[src/rtl/block_sync_pkg.sv]
// block_sync_pkg: shared Interlaken lane definitions (lock FSM states, sync header codes).
package block_sync_pkg;

    typedef enum logic [1:0] {ST_HUNT, ST_SLIP_WAIT, ST_LOCKED} state_t;

    localparam logic [1:0] SH_DATA = 2'b01;
    localparam logic [1:0] SH_CTRL = 2'b10;

    function automatic logic is_valid_sh(input logic [1:0] sh);
        return (sh == SH_DATA) || (sh == SH_CTRL);
    endfunction

endpackage

[src/rtl/block_sync.sv]
// block_sync: 64b/67b word-lock; slips the gearbox until a full window of valid sync
// headers is seen, then drops lock on too many header errors within one window.
module block_sync
    import block_sync_pkg::*;
#(
    parameter int RX_DATA_WIDTH  = 64,
    parameter int SH_CNT_MAX     = 64,
    parameter int SH_INVALID_MAX = 16,
    parameter int SLIP_WAIT      = 32
) (
    input  logic                     USER_CLK,
    input  logic                     SYSTEM_RESET,
    input  logic [RX_DATA_WIDTH-1:0] DATA_IN,
    input  logic [1:0]               HEADER_IN,
    input  logic                     DATA_IN_VALID,
    output logic [RX_DATA_WIDTH-1:0] DATA_OUT,
    output logic [1:0]               HEADER_OUT,
    output logic                     DATA_OUT_VALID,
    output logic                     RX_SLIP,
    output logic                     BLOCK_LOCK
);

    localparam int SW = $clog2(SH_CNT_MAX) + 1;
    localparam int IW = $clog2(SH_INVALID_MAX) + 1;
    localparam int WW = $clog2(SLIP_WAIT) + 1;

    state_t                   state_q, state_d;
    logic [SW-1:0]            sh_cnt_q, sh_cnt_d;
    logic [IW-1:0]            inv_cnt_q, inv_cnt_d;
    logic [WW-1:0]            wait_cnt_q, wait_cnt_d;
    logic                     slip_d, sh_ok, win_end;
    logic [RX_DATA_WIDTH-1:0] data_q;
    logic [1:0]               header_q;
    logic                     valid_q, slip_q, lock_q;

    assign sh_ok   = is_valid_sh(HEADER_IN);
    assign win_end = sh_cnt_q == SW'(SH_CNT_MAX - 1);

    always_comb begin
        state_d    = state_q;
        sh_cnt_d   = sh_cnt_q;
        inv_cnt_d  = inv_cnt_q;
        wait_cnt_d = wait_cnt_q;
        slip_d     = 1'b0;
        unique case (state_q)
            ST_HUNT: if (DATA_IN_VALID) begin
                if (!sh_ok) begin
                    slip_d     = 1'b1;
                    wait_cnt_d = '0;
                    state_d    = ST_SLIP_WAIT;
                end else if (win_end) begin
                    sh_cnt_d  = '0;
                    inv_cnt_d = '0;
                    state_d   = ST_LOCKED;
                end else begin
                    sh_cnt_d = sh_cnt_q + SW'(1);
                end
            end
            ST_SLIP_WAIT: begin
                wait_cnt_d = wait_cnt_q + WW'(1);
                if (wait_cnt_q == WW'(SLIP_WAIT - 1)) begin
                    sh_cnt_d = '0;
                    state_d  = ST_HUNT;
                end
            end
            ST_LOCKED: if (DATA_IN_VALID) begin
                // the error limit wins over the window-end clear on the same word
                if (!sh_ok && inv_cnt_q == IW'(SH_INVALID_MAX - 1)) begin
                    slip_d     = 1'b1;
                    wait_cnt_d = '0;
                    state_d    = ST_SLIP_WAIT;
                end else if (win_end) begin
                    sh_cnt_d  = '0;
                    inv_cnt_d = '0;
                end else begin
                    sh_cnt_d  = sh_cnt_q + SW'(1);
                    inv_cnt_d = inv_cnt_q + IW'(!sh_ok);
                end
            end
            default: state_d = ST_HUNT;
        endcase
    end

    always_ff @(posedge USER_CLK or posedge SYSTEM_RESET) begin
        if (SYSTEM_RESET) begin
            state_q    <= ST_HUNT;
            sh_cnt_q   <= '0;
            inv_cnt_q  <= '0;
            wait_cnt_q <= '0;
            data_q     <= '0;
            header_q   <= '0;
            valid_q    <= 1'b0;
            slip_q     <= 1'b0;
            lock_q     <= 1'b0;
        end else begin
            state_q    <= state_d;
            sh_cnt_q   <= sh_cnt_d;
            inv_cnt_q  <= inv_cnt_d;
            wait_cnt_q <= wait_cnt_d;
            data_q     <= DATA_IN;
            header_q   <= HEADER_IN;
            valid_q    <= DATA_IN_VALID && (state_d == ST_LOCKED);
            slip_q     <= slip_d;
            lock_q     <= state_d == ST_LOCKED;
        end
    end

    assign DATA_OUT       = data_q;
    assign HEADER_OUT     = header_q;
    assign DATA_OUT_VALID = valid_q;
    assign RX_SLIP        = slip_q;
    assign BLOCK_LOCK     = lock_q;

endmodule
[config.mk]
export PLATFORM = asap7
export DESIGN_NAME = block_sync
export DESIGN_NICKNAME = d
export VERILOG_FILES = /design/src/rtl/block_sync_pkg.sv /design/src/rtl/block_sync.sv
export SDC_FILE = /design/constraint.sdc
export NUM_CORES = 1
export LEC_CHECK = 0
export ABC_CLOCK_PERIOD_IN_PS = 200
export BUFFER_PORTS_ARGS = -buffer_cell BUFx2_ASAP7_75t_R
export CAP_MARGIN = 20
export CORE_MARGIN = 0.75
export CORE_UTILIZATION = 40
export CORNER = BC
export CTS_CLUSTER_SIZE = 12
export DETAILED_ROUTE_END_ITERATION = 6
export GPL_TIMING_DRIVEN = 0
export PLACE_DENSITY = 0.78
export SYNTH_ARGS = -nofsm -noshare
export SYNTH_HDL_FRONTEND = slang
export SYNTH_SLANG_ARGS = --single-unit
[constraint.sdc]
# times in ps, capacitances in fF
create_clock -name USER_CLK -period 200 [get_ports USER_CLK]
set_clock_uncertainty 10 [all_clocks]
set_input_delay 40 -clock USER_CLK [delete_from_list [all_inputs] [get_ports USER_CLK]]
set_output_delay 40 -clock USER_CLK [all_outputs]
set_load 0.5 [all_outputs]
==> flow_summary.json, run 1 <==
{
  "cts_buffers": 9,
  "clk_pin_slew_worst_paths_ps": 22,
  "design.core.area_sq_um": 113,
  "power_switching_mw": 0.520,
  "maxSlewHeadroom": 0.737,
  "area_growth_pct": 70.2,
  "via_per_inst": 5.46,
  "cts_buffer_depth": 2,
  "post-route-cell-area_sq_um": 79.1,
  "cp_data_required_time_ps": 234,
  "start_kind": "flop",
  "drc_errors": 0,
  "setup_violations": 1,
  "use_m4": 0.0428,
  "hold_path.class": "in2reg",
  "grt_use_total": 0.0980,
  "wl_per_cell_um": 1.66,
  "avgSynthCellArea_sq_um": 0.177,
  "synth_seq_cells": 88,
  "fill_cells": 412,
  "place_area_sq_um": 63.2,
  "cts-htree-levels": 3,
  "synth_cell_types": 28,
  "dp_hpwl_um": 711,
  "total_power_mw": 1.54,
  "diodes": 0,
  "place_congestion": 0.536,
  "drt_pass1_iterations": 4,
  "synth_seq_area_share": 0.718,
  "hold_viol_final": 0,
  "timing.setup.tns_ps": -2.94,
  "fin_nets": 747,
  "wl_um": 1260,
  "clock_sinks": 88,
  "p_clk_frac": 0.282,
  "grt_max_degree": 43,
  "rsz0062_at_grt": "true",
  "slew_viol_final": 0,
  "violations": "setup timing",
  "power_frac_comb": 0.300,
  "cts_tree": "built",
  "crit_type": "reg2reg",
  "crit_fanout": 4,
  "gr-usage-m3": 0.201,
  "start_util": 0.410,
  "min_path_cells": 3,
  "overflow": 0,
  "sw_frac_of_total": 0.338,
  "syn_area_sq_um": 46.4,
  "instances_no_fill": 761,
  "setup_slack_ps": -2.94,
  "fp.dieW_um": 12.3,
  "holdWs_ps": 1.97,
  "layout_commonest_cell": "BUFx2",
  "cp-end-kind": "flop",
  "p_per_area_mw_per_mm2": 19400,
  "ios": 138,
  "run_status": "finished, violations left",
  "r2r_cells": 6,
  "first_iter_violations": 79,
  "ys_warn_count": 1,
  "worst_pin_slew_ps": 84.1,
  "drive_gt1_frac": 0.537,
  "dieArea_sq_um": 151,
  "maxCapViolCount": 0,
  "vias": 4158,
  "ir_worst_vdd_mv": 8.84,
  "fp.dieH_um": 12.3,
  "dp_slack_ps": -21.6,
  "cts_root_buf": "BUFx4",
  "mostFrequentLayoutCells": "BUFx2 (290), DFFASRHQNx1 (88), TIEHIx1 (88)",
  "fmax_mhz": 4930,
  "p_seq_frac": 0.417,
  "portBuffers": 137,
  "synth_cells": 263,
  "grt_busiest_layer": "M2",
  "grt_pass1_vias": 3844,
  "utilization": 0.699,
  "clk_latency_ps": 50,
  "placed_cells": 567,
  "period_share": 1.01,
  "period_needed_ps": 203,
  "use_m2": 0.213,
  "grt_pass1_wl_um": 1890,
  "p_int_mw": 1.02,
  "leakagePower_nw": 36.5,
  "rows": 39,
  "ant_nets": 0,
  "cp.arrival_ps": 237
}
power groups by stage:
| stage | Combinational, mW | Sequential [mW] | Clock [mW] |
|---|---|---|---|
| 6_report | 0.461 | 0.641 | 0.434 |
| 5_1_grt | 0.481 | 0.644 | 0.456 |
| 4_1_cts | 0.403 | 0.644 | 0.435 |
| 3_5_place_dp | 0.309 | 0.675 | 0 |
| 3_3_place_gp | 0.296 | 0.674 | 0 |
| 2_1_floorplan | 0.222 | 0.668 | 0 |
synthesized netlist by cell type:
library cell / n / area (sq um)
AO21x1: 14 / 1.22
DFFASRHQNx1: 88 / 33.4
OAI21x1: 6 / 0.700
NOR2x1: 3 / 0.262
INVx1: 83 / 3.63
AO221x1: 1 / 0.146
NAND2x1: 8 / 0.700
OR3x2: 1 / 0.102
AND3x1: 6 / 0.525
XOR2x2: 1 / 0.160
NOR3x1: 2 / 0.321
OR2x2: 5 / 0.437
OA21x2: 9 / 0.919
AO32x1: 1 / 0.117
OR3x1: 7 / 0.612
AOI21x1: 4 / 0.467
OA211x2: 2 / 0.233
INVx2: 2 / 0.117
OR5x1: 1 / 0.117
AND4x2: 2 / 0.233
OAI22x1: 2 / 0.292
XNOR2x2: 3 / 0.481
AND2x2: 4 / 0.350
AOI221x1: 1 / 0.204
OR4x1: 3 / 0.306
AOI22x1: 2 / 0.292
TIEHIx1: 1 / 0.0437
BUFx3: 1 / 0.0875
cell type report:
| type | instances | area (sq um) | share of cell area |
|---|---|---|---|
| flip-flops and latches | 88 | 33.4 | 0.422 |
| inverters | 85 | 3.78 | 0.0478 |
| well taps | 78 | 2.27 | 0.0288 |
| multi-input cells | 88 | 9.23 | 0.117 |
| clock inverters | 6 | 1.30 | 0.0164 |
| tie cells | 88 | 3.85 | 0.0487 |
| plain buffers | 1 | 0.146 | 0.00184 |
| clock buffers | 10 | 1.15 | 0.0146 |
| repair buffers | 317 | 24.0 | 0.303 |
sequential cells by signal, indices dropped and copies added (netlist names):
name / flops
DATA_OUT: 64
sh_cnt_q: 7
wait_cnt_q: 6
inv_cnt_q: 5
HEADER_OUT: 2
BLOCK_LOCK: 1
DATA_OUT_VALID: 1
RX_SLIP: 1
state_q: 1
path summary, 6_finish.rpt:
check / slack (ps) / to / startpoint
min reg2reg: 28 / sh_cnt_q[6] / sh_cnt_q[6]
min: 2 / DATA_OUT[33] / DATA_IN[33]
max reg2reg: -3 / inv_cnt_q[3] / sh_cnt_q[3]
max in group asynchronous: 114 / DATA_OUT[6] / SYSTEM_RESET
min in group asynchronous: 6 / DATA_OUT[16] / SYSTEM_RESET
max: -3 / inv_cnt_q[3] / sh_cnt_q[3]
kinds of logic (layout without fill, tap and decap cells):
family                 after synthesis  after routing  synth area share
XOR/XNOR                             4              4            0.0138
buffers and inverters               86            419            0.0826
AO/OA/AOI/OAI                       42             42            0.0989
flip-flops                          88             88             0.718
AND/OR/NAND/NOR                     42             42            0.0854
other                                1             88          0.000942
critical path: stages, from the launching register on:
cell and delay, ps:
DFFASRHQNx1 49, OR5x1 42, OR2x2 21, OA211x2 25, BUFx3 15, AND4x2 13, OR3x2 22
repair_timing:
item | in CTS | in global routing
setup buffers | 14 | 11
pin swaps | 6 | 5
hold endpoints to repair | 83 | 43
setup endpoints to repair | 12 | 11
hold buffers | 120 | 33
resized for setup | 0 | 4
metal layers:
metal  vias to the layer above  routed length (um)
M7                           -                   0
M6                           0                   0
M5                           0                  43
M4                          61                 189
M3                         360                 644
M2                        2207                 386
M1                        1530                   -
No activity file was read; power rests on OpenSTA's default activity.
==> inputs of run 2 (changes only) <==
--- a/config.mk
+++ b/config.mk
@@ -6,7 +6,7 @@
 export NUM_CORES = 1
 export LEC_CHECK = 0
 export ABC_CLOCK_PERIOD_IN_PS = 200
-export BUFFER_PORTS_ARGS = -buffer_cell BUFx2_ASAP7_75t_R
+export BUFFER_PORTS_ARGS = -buffer_cell BUFx4_ASAP7_75t_R
 export CAP_MARGIN = 20
 export CORE_MARGIN = 0.75
 export CORE_UTILIZATION = 40
==> flow_summary.json, run 2 (synthesis results as in run 1) <==
{
  "first_iter_violations": 98,
  "p_seq_frac": 0.421,
  "cp.arrival_ps": 235,
  "violations": "setup timing",
  "cts_tree": "built",
  "power_switching_mw": 0.498,
  "maxSlewHeadroom": 0.734,
  "period_share": 1.00,
  "ios": 138,
  "diodes": 0,
  "crit_fanout": 4,
  "cts_root_buf": "BUFx4",
  "wl_m4_um": 189,
  "ir_worst_vdd_mv": 9.26,
  "clk_latency_ps": 48,
  "portBuffers": 137,
  "start_util": 0.410,
  "wl_um": 1340,
  "worst_pin_slew_ps": 85.1,
  "clk_pin_slew_worst_paths_ps": 22,
  "hold_path.class": "in2reg",
  "grt_pass1_vias": 4001,
  "crit_type": "reg2reg",
  "run_status": "finished, violations left",
  "slew_viol_final": 0,
  "ant_nets": 0,
  "setup_violations": 1,
  "fmax_mhz": 4980,
  "cts_buffers": 9,
  "leakagePower_nw": 39.9,
  "via_per_inst": 5.55,
  "p_int_mw": 1.01,
  "period_needed_ps": 201,
  "overflow": 0,
  "setup_slack_ps": -0.665,
  "holdWs_ps": 7.02,
  "maxCapViolCount": 0,
  "fp.dieH_um": 12.3,
  "rsz0062_at_grt": "true",
  "vias": 4108,
  "grt_max_degree": 46,
  "largest_reg_flops": 64,
  "fin_nets": 727,
  "rows": 39,
  "place_congestion": 0.572,
  "hold_viol_final": 0,
  "post-route-cell-area_sq_um": 80.6,
  "sw_frac_of_total": 0.331,
  "cts-htree-levels": 3,
  "power_frac_comb": 0.333,
  "dr_wl_m3_um": 696,
  "grt_use_total": 0.107,
  "wl_m2_um": 403,
  "dieArea_sq_um": 151,
  "start_kind": "flop",
  "grt_pass1_wl_um": 2030,
  "fill_cells": 402,
  "cp_data_required_time_ps": 234,
  "dp_hpwl_um": 739,
  "layout_commonest_cell": "BUFx4",
  "p_clk_frac": 0.246,
  "cts_buffer_depth": 2,
  "drc_errors": 0,
  "clock_sinks": 88,
  "fp.dieW_um": 12.3,
  "place_area_sq_um": 67.2,
  "area_growth_pct": 73.6,
  "cp-end-kind": "flop",
  "design.core.area_sq_um": 113,
  "mostFrequentLayoutCells": "BUFx4 (146), BUFx2 (133), DFFASRHQNx1 (88), TIEHIx1 (88), INVx1 (82)",
  "drt_pass1_iterations": 4,
  "routed.top_layer": "M5",
  "drive_gt1_frac": 0.521,
  "wl_per_cell_um": 1.81,
  "p_per_area_mw_per_mm2": 18700
}
run 2: cell count changes in the layout (fill, tap and decap cells not counted):
cell and delta:
BUFx2 -157, BUFx4 +137, CKINVDCx5p33 -2, INVx3 +2, INVx4 +2, BUFx12 -1
BUFx3 -1, BUFx6f +1, CKINVDCx6p67 -1, INVx1 +1, INVx2 -1, INVx5 -1
run 2: final cells by class:
cell class / count / area [sq um] / share of cell area
timing repair buffer: 297 / 26.6 / 0.329
clock buffer: 9 / 0.919 / 0.0114
tie: 88 / 3.85 / 0.0477
multi-input combinational: 88 / 9.23 / 0.114
inverter: 85 / 3.76 / 0.0467
tap: 78 / 2.27 / 0.0282
buffer: 1 / 0.146 / 0.00181
sequential: 88 / 33.4 / 0.414
clock inverter: 6 / 0.525 / 0.00651
run 2: power by group through the flow:
stage	combinational, mW	sequential [mW]	clock [mW]
after floorplan	0.222	0.668	0
after global placement	0.332	0.674	0
after detailed placement	0.346	0.674	0
after CTS	0.466	0.635	0.369
after global routing	0.521	0.636	0.392
final	0.501	0.634	0.369
run 2: final timing paths:
path,startpoint,to,slack (ps),depth (start not counted)
max,sh_cnt_q[2],inv_cnt_q[3],-0.7,5
max reg2reg,sh_cnt_q[2],inv_cnt_q[3],-0.7,5
max in group asynchronous,SYSTEM_RESET,DATA_OUT[23],116,5
min in group asynchronous,SYSTEM_RESET,DATA_OUT[60],14,4
min reg2reg,sh_cnt_q[6],sh_cnt_q[6],27,1
min,DATA_IN[15],DATA_OUT[15],7,3
run 2: critical path: stages, from the launching register on:
cell         delay, ps
DFFASRHQNx1         45
OR5x1               42
OR2x2               21
OA211x2             27
OA211x2             28
OR3x2               24
run 2: metal layers:
metal,vias to the layer above,GRT usage
M3,356,0.230
M6,0,0
M2,2199,0.222
M4,64,0.0439
M7,-,0
M5,0,0.0300
M1,1489,-
run 2: repair_timing:
| action | in CTS | in global routing |
|---|---|---|
| setup buffers | 18 | 7 |
| hold buffers | 122 | 11 |
| pin swaps | 5 | 6 |
| setup endpoints to repair | 10 | 11 |
| endpoints found under the hold margin | 66 | 7 |
| gates resized for setup | 1 | 2 |
run 2: stage by stage:
step | utilization | total power [mW] | std cells | worst slack, ps | TNS [ps]
6_report | 0.713 | 1.50 | 740 | -0.665 | -0.665
3_5_place_dp | 0.593 | 1.02 | 567 | -21.8 | -117
4_1_cts | 0.699 | 1.47 | 722 | -0.729 | -0.729
3_3_place_gp | 0.588 | 1.01 | 565 | -19.9 | -107
5_1_grt | 0.713 | 1.55 | 740 | -2.64 | -4.65
2_1_floorplan | - | 0.890 | 350 | -13.3 | -26.1
==> inputs of run 3 (changes only) <==
--- a/config.mk
+++ b/config.mk
@@ -11,6 +11,7 @@
 export CORE_MARGIN = 0.75
 export CORE_UTILIZATION = 40
 export CORNER = BC
+export CTS_BUF_LIST = BUFx16f_ASAP7_75t_R
 export CTS_CLUSTER_SIZE = 12
 export DETAILED_ROUTE_END_ITERATION = 6
 export GPL_TIMING_DRIVEN = 0
==> flow_summary.json, run 3 (synthesis results as in run 1) <==
{
  "total_power_mw": 1.82,
  "placed_cells": 567,
  "timing.setup.tns_ps": -0.0378,
  "wl_m2_um": 356,
  "p_per_area_mw_per_mm2": 23500,
  "vias": 3720,
  "p_int_mw": 1.29,
  "rows": 39,
  "cts_buffers": 9,
  "design.core.area_sq_um": 113,
  "grt_use_total": 0.0979,
  "violations": "setup timing",
  "instances_no_fill": 670,
  "slew_viol_final": 0,
  "fp.dieW_um": 12.3,
  "worst_pin_slew_ps": 83.9,
  "clk_latency_ps": 38,
  "power_frac_comb": 0.258,
  "fin_nets": 657,
  "drt_pass1_iterations": 4,
  "crit_fanout": 4,
  "cts_root_buf": "BUFx16f",
  "grt_pass1_vias": 3736,
  "wl_per_cell_um": 1.74,
  "place_congestion": 0.572,
  "layout_commonest_cell": "BUFx4",
  "dieArea_sq_um": 151,
  "drc_errors": 0,
  "fp.dieH_um": 12.3,
  "cts-htree-levels": 3,
  "maxCapViolCount": 0,
  "setup_slack_ps": -0.0378,
  "diodes": 0,
  "ant_nets": 0,
  "rsz0062_at_grt": "true",
  "start_kind": "flop",
  "crit_type": "reg2reg",
  "dp_hpwl_um": 739,
  "start_util": 0.410,
  "overflow": 0,
  "dr_wl_m3_um": 596,
  "sw_frac_of_total": 0.293,
  "cts_tree": "built",
  "ir_worst_vdd_mv": 12.8,
  "clock_sinks": 88,
  "p_seq_frac": 0.350,
  "power_switching_mw": 0.534,
  "wl_um": 1160,
  "leakagePower_nw": 38.9,
  "grt_max_degree": 46,
  "via_per_inst": 5.55,
  "cp_data_required_time_ps": 222,
  "setup_violations": 1,
  "period_needed_ps": 200,
  "drive_gt1_frac": 0.465,
  "cp-end-kind": "flop",
  "mostFrequentLayoutCells": "BUFx4 (137), DFFASRHQNx1 (88), TIEHIx1 (88)",
  "utilization": 0.685,
  "wl_m4_um": 162,
  "period_share": 1.00,
  "holdWs_ps": 7.33,
  "area_growth_pct": 66.9,
  "hold_viol_final": 0,
  "run_status": "finished, violations left",
  "largest_reg_flops": 64,
  "cp.arrival_ps": 222,
  "fmax_mhz": 5000,
  "ios": 138,
  "reg2reg_slack_ps": -0.04,
  "clk_pin_slew_worst_paths_ps": 11,
  "maxSlewHeadroom": 0.738,
  "p_clk_frac": 0.392,
  "first_iter_violations": 108,
  "portBuffers": 137,
  "cts_buffer_depth": 2,
  "hold_path.class": "in2reg",
  "grt_pass1_wl_um": 1850
}
run 3: cell types whose count changed in the layout (fill, tap and decap cells not counted):
cell,change
BUFx16f,+9
BUFx2,-67
BUFx3,-4
BUFx4,-9
BUFx6f,+1
run 3: power groups by stage:
stage | sequential, mW | clock (mW) | combinational (mW)
floorplan | 0.668 | 0 | 0.222
global placement | 0.674 | 0 | 0.332
detailed placement | 0.674 | 0 | 0.346
CTS | 0.641 | 0.718 | 0.448
global route | 0.639 | 0.739 | 0.491
finish | 0.638 | 0.716 | 0.470
run 3: final cells by class:
class | count | area, sq um
fillers | 435 | 35.6
flip-flops and latches | 88 | 33.4
repair buffers | 227 | 21.5
multi-input cells | 88 | 9.23
tie cells | 88 | 3.85
inverters | 85 | 3.76
clock buffers | 9 | 2.89
well taps | 78 | 2.27
clock inverters | 6 | 0.525
plain buffers | 1 | 0.146
run 3: per-layer routing:
metal  share of wire  vias to the layer above  GRT usage
M1                 -                     1349          -
M2              0.31                     2005      0.202
M3              0.51                      302      0.207
M4              0.14                       64     0.0356
M5             0.042                        0     0.0364
M6                 0                        0          0
M7                 0                        -          0
run 3: worst paths after layout:
path,startpoint,to,cells after the start
setup / recovery,sh_cnt_q[0],inv_cnt_q[3],5
hold / removal,DATA_IN[23],DATA_OUT[23],2
setup reg to reg,sh_cnt_q[0],inv_cnt_q[3],5
hold reg to reg,sh_cnt_q[6],sh_cnt_q[6],1
max in group asynchronous,SYSTEM_RESET,HEADER_OUT[1],4
min in group asynchronous,SYSTEM_RESET,DATA_OUT[14],3
run 3: stage by stage:
stage / area (sq um) / setup slack, ps
floorplan: 50.3 / -13.3
global placement: 66.5 / -19.9
detailed placement: 67.2 / -21.8
CTS: 77.1 / 1.08
global route: 77.5 / -3.11
finish: 77.5 / -0.0378
run 3: worst max-delay path: stages, from the launching register on:
cell and delay (ps):
DFFASRHQNx1 42, OR5x1 43, OR2x2 21, OA211x2 27
OA211x2 28, OR3x2 24
run 3: what timing repair did:
item,4_1_cts,5_1_grt
resized for setup,1,2
setup buffers,18,4
pin swaps,4,6
endpoints found under the setup margin,9,8
hold buffers,66,0
hold endpoints to repair,66,0
